`config.mk`:
```
export PLATFORM = ihp-sg13g2
export DESIGN_NAME = isb_fetch_ctrl
export DESIGN_NICKNAME = d
export VERILOG_FILES = /design/src/rtl/isb_pkg.sv /design/src/rtl/isb_credit_cnt.sv /design/src/rtl/isb_fetch_ctrl.sv
export SDC_FILE = /design/constraint.sdc
export NUM_CORES = 1
export LEC_CHECK = 0
export ABC_AREA = 1
export BUFFER_PORTS_ARGS = -buffer_cell sg13g2_buf_4
export CORE_MARGIN = 30
export CORE_UTILIZATION = 47
export CTS_CLUSTER_DIAMETER = 40
export CTS_CLUSTER_SIZE = 5
export DETAILED_ROUTE_END_ITERATION = 6
export GPL_ROUTABILITY_DRIVEN = 1
export HOLD_SLACK_MARGIN = 0.05
export PLACE_DENSITY = 0.85
export SLEW_MARGIN = 20
export SYNTH_ARGS = -nofsm -noshare
export SYNTH_HDL_FRONTEND = slang
export SYNTH_SLANG_ARGS = --single-unit
```
`constraint.sdc`:
```
create_clock -name clk -period 2.1 [get_ports clk]
set_input_delay 0.21 -clock clk [delete_from_list [all_inputs] [get_ports clk]]
set_output_delay 0.21 -clock clk [all_outputs]
set_load 0.005 [all_outputs]
```
`src/rtl/isb_pkg.sv`:
```
// Shared definitions for the instruction stream buffer fetch path.
`timescale 1ns/1ps
package isb_pkg;
  localparam int ISB_DEPTH = 32;
  localparam int INSTR_W   = 16;
  localparam int PC_W      = 16;
  // Width used for buffered + in-flight occupancy sums; wide enough never to wrap.
  localparam int SUM_W     = 7;

  typedef enum logic [1:0] {
    IDLE  = 2'd0,
    FETCH = 2'd1,
    DRAIN = 2'd2
  } fetch_state_e;
endpackage

```
`src/rtl/isb_credit_cnt.sv`:
```
// In-flight / discard counter pair plus the issue-allowed credit compare.
`timescale 1ns/1ps
module isb_credit_cnt import isb_pkg::*; #(
  parameter int DEPTH   = ISB_DEPTH,
  parameter int MAX_OUT = 4,
  parameter int CNT_W   = $clog2(MAX_OUT + 1)
) (
  input  logic             clk,
  input  logic             rst_n,
  input  logic             grant,
  input  logic             rvalid,
  input  logic             redirect,
  input  logic [5:0]       buf_count,
  output logic [CNT_W-1:0] inflight,
  output logic [CNT_W-1:0] discard,
  output logic             rsp_ok,
  output logic             keep,
  output logic             room
);
  logic [SUM_W-1:0] used;

  // Buffered plus outstanding words must stay below the buffer size.
  assign used   = SUM_W'(buf_count) + SUM_W'(inflight);
  assign room   = (used < SUM_W'(DEPTH)) && (inflight < CNT_W'(MAX_OUT));
  // A response with nothing outstanding is ignored entirely.
  assign rsp_ok = rvalid && (inflight != '0);
  // Responses are kept only when nothing stale is ahead and no redirect is dropping them.
  assign keep   = rsp_ok && (discard == '0) && !redirect;

  // Track outstanding words and how many of them belong to a flushed stream.
  always_ff @(posedge clk or negedge rst_n) begin
    if (!rst_n) begin
      inflight <= '0;
      discard  <= '0;
    end else begin
      inflight <= inflight + CNT_W'(grant) - CNT_W'(rsp_ok);
      if (redirect)
        discard <= inflight - CNT_W'(rsp_ok);
      else if (rsp_ok && (discard != '0))
        discard <= discard - 1'b1;
    end
  end
endmodule

```
`src/rtl/isb_fetch_ctrl.sv`:
```
// Fetch sequencer keeping the ISB filled; flushes and restarts on redirect.
// Optional: define ISB_FETCH_PERF_EN to add saturating stall/discard counters.
`timescale 1ns/1ps
module isb_fetch_ctrl import isb_pkg::*; #(
  parameter int              DEPTH    = ISB_DEPTH,
  parameter int              MAX_OUT  = 4,
  parameter logic [PC_W-1:0] RESET_PC = '0
) (
  input  logic               clk,
  input  logic               rst_n,
  input  logic               enable,
  input  logic               pause,
  input  logic               redirect_valid,
  input  logic [PC_W-1:0]    redirect_pc,
  output logic               mem_req,
  output logic [PC_W-1:0]    mem_addr,
  input  logic               mem_gnt,
  input  logic               mem_rvalid,
  input  logic [INSTR_W-1:0] mem_rdata,
  input  logic [5:0]         buf_count,
  output logic               buf_push,
  output logic [INSTR_W-1:0] buf_data,
  output logic               buf_flush,
  output logic               busy
`ifdef ISB_FETCH_PERF_EN
  ,
  output logic [31:0]        perf_stall_cnt,
  output logic [15:0]        perf_discard_cnt
`endif
);
  localparam int CNT_W = $clog2(MAX_OUT + 1);

  fetch_state_e     state;
  logic [PC_W-1:0]  pc;
  logic             flush_q;
  logic [CNT_W-1:0] inflight, discard;
  logic             rsp_ok, keep, room, fire, stale_left, drain_done;

  isb_credit_cnt #(.DEPTH(DEPTH), .MAX_OUT(MAX_OUT), .CNT_W(CNT_W)) u_credit (
    .clk(clk), .rst_n(rst_n), .grant(fire), .rvalid(mem_rvalid),
    .redirect(redirect_valid), .buf_count(buf_count), .inflight(inflight),
    .discard(discard), .rsp_ok(rsp_ok), .keep(keep), .room(room)
  );

  // Redirect suppresses issue in its own cycle, which is how an ungranted request is withdrawn.
  assign mem_req    = (state == FETCH) && enable && !pause && !redirect_valid && room;
  assign fire       = mem_req && mem_gnt;
  assign mem_addr   = pc;
  assign buf_push   = keep;
  assign buf_data   = mem_rdata;
  assign buf_flush  = flush_q;
  assign busy       = (state != IDLE);
  // Words still owed by memory after this cycle's response belong to the old stream.
  assign stale_left = (inflight != CNT_W'(rsp_ok));
  assign drain_done = (discard == '0) || ((discard == CNT_W'(1)) && rsp_ok);

  // Fetch FSM, fetch PC and the flush pulse one cycle after a redirect.
  always_ff @(posedge clk or negedge rst_n) begin
    if (!rst_n) begin
      state   <= IDLE;
      pc      <= RESET_PC;
      flush_q <= 1'b0;
    end else begin
      flush_q <= redirect_valid;
      if (redirect_valid) begin
        pc    <= redirect_pc;
        state <= stale_left ? DRAIN : FETCH;
      end else begin
        if (fire) pc <= pc + 1'b1;
        case (state)
          IDLE:    if (enable) state <= FETCH;
          FETCH:   if (!enable && (inflight == '0)) state <= IDLE;
          DRAIN:   if (drain_done) state <= FETCH;
          default: state <= IDLE;
        endcase
      end
    end
  end

`ifdef ISB_FETCH_PERF_EN
  // Saturating counts of starved fetch cycles and of dropped responses.
  always_ff @(posedge clk or negedge rst_n) begin
    if (!rst_n) begin
      perf_stall_cnt   <= '0;
      perf_discard_cnt <= '0;
    end else begin
      if ((state == FETCH) && enable && !mem_req && (perf_stall_cnt != '1))
        perf_stall_cnt <= perf_stall_cnt + 1'b1;
      if (rsp_ok && !keep && (perf_discard_cnt != '1))
        perf_discard_cnt <= perf_discard_cnt + 1'b1;
    end
  end
`endif

`ifndef SYNTHESIS
  // Memory must never return a word that was not requested.
  a_no_orphan_rsp: assert property (@(posedge clk) disable iff (!rst_n)
    mem_rvalid |-> (inflight != '0));
`endif
endmodule

```
# --- Word level (Yosys, flattened, before mapping) ---
# Index checks and enable logic that the tools add are counted.
classes:
  add_sub_neg: 6
  magnitude_cmp: 2
  eq_ne: 7
  n_mux: 10
  reduce_logical: 25
op_table:
  columns: ["op", "count"]
  rows:
  - ["16-bit two-way mux", 2]
  - ["16-bit by 1-bit adder with 16-bit output (second input constant)", 1]
  - ["1-bit logical AND", 12]
  - ["2-bit two-way mux", 5]
  - ["6-bit by 3-bit adder with 7-bit output", 1]
  - ["7-bit by 6-bit < comparator with 1-bit output (second input constant)", 1]
  - ["3-bit logical NOT", 2]
  - ["3-bit two-way mux", 2]
  - ["3-bit inequality test (second input constant)", 2]
  - ["2-bit one-hot mux with 3 select lines", 1]
  - ["2-bit nonzero test", 3]
  - ["3-bit nonzero test", 2]
  - ["3-bit by 1-bit subtractor with 3-bit output", 2]
  - ["3-bit by 1-bit adder with 3-bit output", 1]
  - ["3-bit by 1-bit == test with 1-bit output (second input constant)", 1]
  - ["1-bit logical NOT", 3]
  - ["3-bit < comparator (second input constant)", 1]
  - ["3-bit by 1-bit inequality test with 1-bit output", 1]
  - ["3-bit by 2-bit inequality test with 1-bit output (second input constant)", 1]
  - ["3-bit AND reduction", 1]
  - ["3-bit by 1-bit subtractor with 3-bit output (second input constant)", 1]
  - ["2-bit by 1-bit == test with 1-bit output (second input constant)", 1]
  - ["2-bit == test (second input constant)", 1]
  - ["2-bit logical NOT", 1]
  - ["1-bit logical OR", 1]
totals:
  register_bits: 25
  input_bits: 45
  out_inout_bits: 36
  wordCells: 55

# --- Longest topological paths before layout ---
# Gate-level depths: netlist of the first run.
logic_depth:
  word_depth: 8
  depth_mapped: 10
  ltp_nobuf: 10

# --- Modules after synthesis ---
# A second synthesis of the first run with hierarchy kept.
unflattened:
  hier_cells: 209
  hier_area_um2: 2855.3
modules_own_cells:
  columns: ["mod", "n_inst", "cells_per_inst", "area_per_inst_um2", "seq_area_each_um2"]
  rows:
  - ["isb_fetch_ctrl", 1, 146, 2060.6, 930.8]
  - ["isb_credit_cnt", 1, 63, 794.7, 293.9]

# --- Worst setup path before layout of the first run ---
# No wires, ideal clock.
synth_timing:
  path_kind: "reg2reg"
  from: "register pc[0] (netlist: mem_addr[0])"
  to: "register pc[15] (netlist: mem_addr[15])"
  setup_ns: 0.119
  arrival_time_ns: 1.382
  required_ns: 1.981
  setup_slack_ns: 0.599
  stages_incl_launch_ff: 11
  n_path_buf: 0
  synth_period_minus_slack_ns: 1.501
  path_cell_list: "dfrbpq_1 > nand2_2 > nor3_2 > nand4_1 > nor3_2 > nand4_1 > nor3_2 > nand2_1 > nand2_1 > nand3_1 > nand2_1"
synth_between:
  elab_chain_cells: 3
synth_rtl:
  columns: ["item", "line", "source"]
  rows:
  - ["from (decl)", "isb_fetch_ctrl.sv:34", "logic [PC_W-1:0] pc;"]
  - ["from (signal assigned)", "isb_fetch_ctrl.sv:66", "pc <= redirect_pc;"]
  - ["from (signal assigned)", "isb_fetch_ctrl.sv:69", "if (fire) pc <= pc + 1'b1;"]
  - ["16-bit by 1-bit adder with 16-bit output", "isb_fetch_ctrl.sv:69", null]
  - ["16-bit two-way mux", "isb_fetch_ctrl.sv:69", null]
  - ["16-bit two-way mux", "isb_fetch_ctrl.sv:65", "if (redirect_valid) begin"]
# Every way passes these cells. The select of a mux whose other input is x is not followed.
# A chain may end at the register's enable or synchronous reset.

# --- Worst setup path after layout of the first run ---
# Same ends and word-level chain as after synthesis.

==> results of run 1 <==
## kinds of logic (layout without fill, tap and decap cells)
logic type / count (synthesis) / in the layout / share of synthesized area, %
and+or+nand+nor: 58 / 58 / 19.5
AOI/OAI and AO/OA: 46 / 46 / 17.3
buffers and inverters: 45 / 89 / 10.9
DFF: 25 / 25 / 46.8
xor gates and xnor gates: 10 / 10 / 5.55
## registers in the layout (all words and copies together) (netlist names)
name               flops
buf_flush              1
mem_addr              16
u_credit.inflight      3
u_credit.discard       3
state                  2
## how the worst min path moves through the flow
stage	start	endpoint	cells past startpoint
finish	redirect_pc[2]	mem_addr[2]	3
detailed placement	u_credit.discard[2]	u_credit.discard[2]	2
CTS	redirect_pc[2]	mem_addr[2]	3
floorplan	redirect_valid	buf_flush	0
global placement	u_credit.discard[2]	u_credit.discard[2]	2
global route	rst_n	mem_addr[1]	1
## layout make-up
type / count / area, sq um / area share [%]
clock buffers: 5 / 72.6 / 2.19
clock inverters: 3 / 16.3 / 0.493
inverters: 24 / 132 / 4.00
multi-input cells: 114 / 1110 / 33.4
flip-flops and latches: 25 / 1220 / 36.9
repair buffers: 57 / 762 / 23.0
## metrics by stage
step	cell area, sq um	setup slack [ps]	util, %
2_1_floorplan	2620	599	-
3_3_place_gp	3230	472	60.8
3_5_place_dp	3230	323	60.8
4_1_cts	3310	309	62.4
5_1_grt	3310	175	62.4
6_report	3310	288	62.4
## routing by layer
layer	up-vias	routed length, um
Metal3	18	2510
Metal4	0	111
Metal5	-	0
Metal1	715	-
Metal2	575	3400
## placed cells by master, fill, tap and decap left out, drive strengths merged
| master | n |
|---|---|
| o21ai | 25 |
| xnor2 | 9 |
| nor2 | 7 |
| nor4 | 1 |
| a21oi | 6 |
| nand2 | 21 |
| a21o | 4 |
| and2 | 1 |
| nand2b | 3 |
| inv | 27 |
| nand4 | 4 |
| nand3 | 13 |
| nor2b | 1 |
| xor2 | 1 |
| a22oi | 11 |
| dfrbpq | 25 |
| buf | 62 |
| nor3 | 7 |
## tightest hold or removal path, cell delays in order
cell and delay (ps):
buf_4 60, nor2_1 50, a21oi_1 30
## Yosys cell counts
library cell  number  area (sq um)
buf_1             21           152
nand3_1           13           118
dfrbpq_1          25          1220
xnor2_1            9           131
inv_2              1          7.26
nand2_1           20           145
o21ai_1           25           227
nor2b_1            1          9.07
a21oi_1            6          54.4
nor3_1             4          36.3
and2_1             1          9.07
nor4_1             1          10.9
xor2_1             1          14.5
nand4_1            4          43.5
a22oi_1           11           119
nor3_2             3          49.0
nand2b_1           3          27.2
a21o_1             4          50.8
nor2_1             7          50.8
nand2_2            1          10.9
inv_1             23           125
## power groups by stage
stage                     logic, W  clock network [W]  registers [W]
after floorplan           0.000172                  0       0.000789
after global placement    0.000285                  0       0.000798
after detailed placement  0.000293                  0       0.000800
after CTS                 0.000294           0.000198       0.000792
after global routing      0.000325           0.000214       0.000799
final                     0.000292           0.000193       0.000792
==> impl_metrics.yaml, run 1 <==
setup_path:
  crit_path_top_delay_cell: "nand4_1"
  r2r-end: "mem_addr[15]"
  startpoint_type: "flip-flop"
  slowest_delay_ps: 320
  critPathCapture: "mem_addr[15]"
  startpoint: "mem_addr[0]"
  cp_data_arrival_time_ps: 1890
  path_delay_family: "simple AND/OR/NAND/NOR gates"
  regToRegSetupSlack_ps: 290
  cp_max_fo: 5
  ff2ff_path_depth: 10
  crit_chain: "nand2_2, nor3_2, nand4_1, nor3_2, nand4_1, nor3_2, nand2_1, nand2_1, nand3_1, nand2_1"
  r2r-start: "mem_addr[0]"
  cp.depth: 10
  worstSetupPathType: "flip-flop to flip-flop"
  cp_num_buf_inv: 0
  crit_required_ps: 2170
  endpoint_kind: "flip-flop"
sta:
  max_freq_mhz: 552
  setup_tns_ps: 0
  post-route-min-period_ps: 1810
  fin_hold_ws_ps: 186
  worst_slew_pin_slew_ps: 315
  drv_fanout: 0
  slew_headroom_pct: 87.4
  period_share_pct: 86.3
  skew_ps: 5.40
  rsz0062_at_grt: "no"
  setup_viol: 0
  hold_violations: 0
  maxSlewViolCount: 0
floorplanning:
  fp.dieArea_sq_mm: 0.0181
  die_x_um: 135
  fp.dieH_um: 135
  io-pin-count: 81
  coreArea_sq_mm: 0.00531
  rows: 19
  start_util_pct: 49.3
  tap_cells: 0
global_routing:
  use_metal3_pct: 6.74
  use_metal4_pct: 0
  grtUsageTotal_pct: 4.48
  antenna_found_initial: 0
  grt_pass1_wl_mm: 8.72
  grt_overflow: 0
  busiest_layer: "Metal2"
  grtUsagemetal2_pct: 11.7
  grt_max_degree: 9
  first_global_vias: 1283
synthesis:
  yosysWarnings: 1
  syn_nets: 229
  synth-seq-cells: 25
  syn_area_sq_mm: 0.00262
  netlist-cell-type-count: 21
  avgSynthCellArea_sq_um: 14.2
  netlist_instances: 184
  ys_seq_area_share_pct: 46.8
cts:
  numCtsBuffers: 5
  clockBufferDepth: 2
  clock_sinks: 25
  cts_root_buffer: "buf_4"
  postCtsResizedCells: 0
  worstSkewPairLatency_ps: 190
  htreeDepth: 2
  clkSlewWorstSetupHoldPaths_ps: 50
  cts_tree: "done"
  post-cts-setup-buffers: 0
  hold_buffers: 0
routing:
  ant_nets: 0
  avgRoutedWirePerCell_um: 26.4
  wl_mm: 6.02
  drt_pass1_iterations: 4
  drt-initial-drc-count: 42
  drc_errors: 0
  vias_per_cell: 5.74
  vias: 1308
final_layout:
  num_antenna_cells: 0
  fin_nets: 272
  drive_gt1_share_pct: 25.4
  area_growth_pct: 26.7
  finalNonFillerCells: 228
  fillCellCount: 307
placed_design:
  dp_cells: 220
  io_buffer_count: 48
  dp_hpwl_mm: 5.13
  gp_congestion: 0.496
flow_run:
  maxCapViolations: 0
power_and_ir_drop:
  power.switching_w: 0.000297
  p_per_area_mw_per_mm2: 385
  pwr-share-seq_pct: 62.0
  leakage_nw: 141
  netSwitchingFraction_pct: 23.3
  p_int_w: 0.000979
  clkPwrFrac_pct: 15.1
  ir_worst_vdd_mv: 3.94
  p_comb_share_pct: 22.9
  total_power_w: 0.00128
outcome:
  run_status: "finished, final reports clean"
min_path:
  min_path_type: "primary input to flip-flop"
(Power assumes the default switching activity.)
==> run 2: changes to the inputs <==
- PLACE_DENSITY: 0.85 -> 0.87
==> impl_metrics.yaml, run 2 (synthesized netlist as in run 1, its figures left out) <==
setup_path:
  worstSetupPathType: "flip-flop to flip-flop"
  r2r-start: "mem_addr[0]"
  cp_max_fo: 5
  regToRegSetupSlack_ps: 270
  crit_required_ps: 2180
  endpoint_kind: "flip-flop"
  cp_data_arrival_time_ps: 1910
  ff2ff_path_depth: 10
  startpoint_type: "flip-flop"
  r2r-end: "mem_addr[15]"
sta:
  setup_tns_ps: 0
  worst_slew_pin_slew_ps: 287
  maxSlewViolCount: 0
  rsz0062_at_grt: "no"
  drv_fanout: 0
  setup_viol: 0
  post-route-min-period_ps: 1830
  period_share_pct: 87.0
  max_freq_mhz: 547
  skew_ps: 4.59
  hold_violations: 0
  slew_headroom_pct: 88.6
power_and_ir_drop:
  total_power_w: 0.00127
  ir_worst_vdd_mv: 2.71
  leakage_nw: 144
  p_per_area_mw_per_mm2: 384
routing:
  drc_errors: 0
  wl_mm: 6.13
  drt_pass1_iterations: 4
  avgRoutedWirePerCell_um: 26.9
  vias_per_cell: 5.68
  drt-initial-drc-count: 45
  ant_nets: 0
  vias: 1296
cts:
  postCtsResizedCells: 0
  post-cts-setup-buffers: 0
  numCtsBuffers: 5
  clockBufferDepth: 2
  cts_tree: "done"
  clkSlewWorstSetupHoldPaths_ps: 50
  worstSkewPairLatency_ps: 200
  clock_sinks: 25
  cts_root_buffer: "buf_4"
  hold_buffers: 0
  htreeDepth: 2
global_routing:
  grt_overflow: 0
  grt_pass1_wl_mm: 9.22
  first_global_vias: 1347
  grtUsageTotal_pct: 4.72
  grt_max_degree: 9
  antenna_found_initial: 0
outcome:
  run_status: "finished, final reports clean"
placed_design:
  io_buffer_count: 48
  dp_hpwl_mm: 5.20
  gp_congestion: 0.506
floorplanning:
  fp.dieArea_sq_mm: 0.0181
  fp.dieH_um: 135
  rows: 19
  tap_cells: 0
  io-pin-count: 81
  die_x_um: 135
  start_util_pct: 49.3
  coreArea_sq_mm: 0.00531
final_layout:
  area_growth_pct: 26.7
  num_antenna_cells: 0
  final_cell_mix: "buf_4, inv_1, o21ai_1, dfrbpq_1, nand2_1"
  fin_nets: 272
  layout_commonest_cell: "buf_4"
  drive_gt1_share_pct: 25.4
  largest_register_ffs: 16
min_path:
  min_path_type: "primary input to flip-flop"
  hold_end: "mem_addr[2]"
  holdPathStages: 3
  min_from: "redirect_pc[2]"
flow_run:
  maxCapViolations: 0
==> run 2: how the worst max path moves through the flow <==
stage	start	endpoint	slack, ps
floorplan	mem_addr[0]	mem_addr[15]	600
global placement	mem_addr[0]	mem_addr[15]	460
detailed placement	mem_addr[0]	mem_addr[14]	320
CTS	mem_addr[0]	mem_addr[14]	310
global route	mem_addr[0]	mem_addr[15]	90
finish	mem_addr[0]	mem_addr[15]	270
==> run 2: layout make-up <==
class | instances | area (sq um)
Sequential cell | 25 | 1220
Timing Repair Buffer | 57 | 762
Fill cell | 293 | 1990
Inverter | 24 | 132
Clock buffer | 5 | 72.6
Clock inverter | 3 | 16.3
Multi-Input combinational cell | 114 | 1110
==> run 2: where the power goes <==
group / switching, W / internal (W) / total, W
logic: 0.000149 / 0.000138 / 0.000288
clock network: 0.000102 / 0.0000923 / 0.000195
registers: 0.0000432 / 0.000749 / 0.000792
total: 0.000295 / 0.000979 / 0.00127
==> run 2: worst max-delay path: stages (launching register included) <==
cell and delay, ps:
dfrbpq_1 240, nand2_2 100, nor3_2 170, nand4_1 280
nor3_2 210, nand4_1 300, nor3_2 190, nand2_1 80
nand2_1 40, nand3_1 60, nand2_1 40
==> run 2: per-layer routing <==
metal | wire (um) | up-vias | global-route usage [%]
Metal5 | 0 | - | 0
Metal4 | 80 | 0 | 0
Metal3 | 2420 | 19 | 6.72
Metal2 | 3630 | 570 | 12.9
Metal1 | - | 707 | -
==> run 2: metrics by stage <==
| stage | instance area [sq um] | util, % | setup slack (ps) | std cells | hold WS, ps |
|---|---|---|---|---|---|
| 2_1_floorplan | 2620 | - | 599 | 184 | 242 |
| 3_3_place_gp | 3230 | 60.8 | 456 | 220 | 309 |
| 3_5_place_dp | 3230 | 60.8 | 323 | 220 | 318 |
| 4_1_cts | 3310 | 62.4 | 313 | 228 | 186 |
| 5_1_grt | 3310 | 62.4 | 85.7 | 228 | 190 |
| 6_report | 3310 | 62.4 | 273 | 228 | 189 |
==> run 3: changes to the inputs <==
- CELL_PAD_IN_SITES_DETAIL_PLACEMENT: not set -> 0
- CELL_PAD_IN_SITES_GLOBAL_PLACEMENT: not set -> 1
- CORE_UTILIZATION: 47 -> 35
- PLACE_DENSITY: 0.87 -> 0.88
==> impl_metrics.yaml, run 3 (synthesized netlist as in run 1, its figures left out) <==
placed_design:
  io_buffer_count: 48
  dp_hpwl_mm: 5.26
  placed_area_sq_mm: 0.00323
  place_ws_ps: 316
  gp_congestion: 0.500
floorplanning:
  coreArea_sq_mm: 0.00715
  start_util_pct: 36.6
  die_x_um: 146
  fp.dieArea_sq_mm: 0.0215
  tap_cells: 0
  fp.dieH_um: 146
  io-pin-count: 81
  rows: 22
global_routing:
  grtUsageTotal_pct: 4.00
  grt_max_degree: 9
  antenna_found_initial: 0
  grt_overflow: 0
  first_global_vias: 1368
  grt_pass1_wl_mm: 9.49
flow_run:
  maxCapViolations: 0
final_layout:
  drive_gt1_share_pct: 25.3
  largest_register_ffs: 16
  num_antenna_cells: 0
  final_cell_mix: "buf_4, inv_1, o21ai_1, dfrbpq_1, nand2_1"
  layout_commonest_cell: "buf_4"
  area_growth_pct: 27.0
  fin_nets: 273
  final_area_sq_mm: 0.00332
power_and_ir_drop:
  p_per_area_mw_per_mm2: 384
  ir_worst_vdd_mv: 5.91
  total_power_w: 0.00128
  leakage_nw: 257
cts:
  clockBufferDepth: 2
  worstSkewPairLatency_ps: 200
  htreeDepth: 2
  numCtsBuffers: 5
  cts_root_buffer: "buf_4"
  cts_tree: "done"
  clkSlewWorstSetupHoldPaths_ps: 50
  post-cts-setup-buffers: 0
  postCtsResizedCells: 0
  clock_sinks: 25
  hold_buffers: 0
sta:
  setup_tns_ps: 0
  maxSlewViolCount: 0
  rsz0062_at_grt: "no"
  max_freq_mhz: 554
  skew_ps: 3.11
  post-route-min-period_ps: 1810
  setup_viol: 0
  slew_headroom_pct: 87.8
  fin_ws_ps: 294
  fin_hold_ws_ps: 184
  drv_fanout: 0
  period_share_pct: 86.0
  hold_violations: 0
  worst_slew_pin_slew_ps: 306
routing:
  drt_pass1_iterations: 4
  avgRoutedWirePerCell_um: 26.8
  wl_mm: 6.15
  vias_per_cell: 5.57
  drt-initial-drc-count: 66
  drc_errors: 0
  ant_nets: 0
  vias: 1276
setup_path:
  crit_chain: "nand2_2, nor3_2, nand4_1, nor3_2, nand4_1, nor3_2, nand2_1, nand2_1, nand3_1, nand2_1"
  slowest_delay_ps: 290
  crit_path_top_delay_cell: "nand4_1"
  crit_required_ps: 2180
  regToRegSetupSlack_ps: 290
  cp_num_buf_inv: 0
  worstSetupPathType: "flip-flop to flip-flop"
  cp_data_arrival_time_ps: 1890
  path_delay_family: "simple AND/OR/NAND/NOR gates"
  startpoint_type: "flip-flop"
  endpoint_kind: "flip-flop"
  cp_max_fo: 5
outcome:
  run_status: "finished, final reports clean"
min_path:
  min_path_type: "primary input to flip-flop"
[run 3: cell types whose count changed in the layout (fill, tap and decap cells not counted), sizes merged]
cell,delta
buf,+1
[run 3: tightest hold or removal path: cells and delay by family]
kind,cells,cell delay [ps]
AOI/OAI and AO/OA,1,30
and+or+nand+nor,1,60
buffers and inverters,1,60
[run 3: final cells by class]
class,count,area (sq um)
repair buffers,58,769
fillers,444,3820
clock inverters,3,16.3
inverters,24,132
multi-input cells,114,1110
flip-flops and latches,25,1220
clock buffers,5,72.6
[run 3: final timing paths]
kind	from	end	depth (start not counted)
max	mem_addr[0]	mem_addr[15]	10
min	redirect_pc[2]	mem_addr[2]	3
max reg2reg	mem_addr[0]	mem_addr[15]	10
min reg2reg	u_credit.discard[2]	u_credit.discard[2]	2
max in group asynchronous	rst_n	mem_addr[15]	3
min in group asynchronous	rst_n	u_credit.inflight[2]	1
[run 3: layer usage]
layer | wire length, um | GRT usage (%) | part of all wire [%] | vias to the layer above
Metal1 | - | - | - | 709
Metal3 | 2590 | 6.02 | 42 | 15
Metal2 | 3510 | 10.5 | 57 | 552
Metal4 | 49 | 0 | 0.80 | 0
Metal5 | 0 | 0 | 0 | -
[run 3: stage by stage]
step | instances | util, %
floorplan | 184 | -
global placement | 221 | 45.3
detailed placement | 221 | 45.3
CTS | 229 | 46.5
global route | 229 | 46.5
finish | 229 | 46.5
[run 3: power by group]
part | internal (W) | total, W | switching, W
sequential | 0.000748 | 0.000790 | 0.0000416
combinational | 0.000139 | 0.000287 | 0.000148
clock | 0.0000924 | 0.000199 | 0.000106
total | 0.000979 | 0.00128 | 0.000296
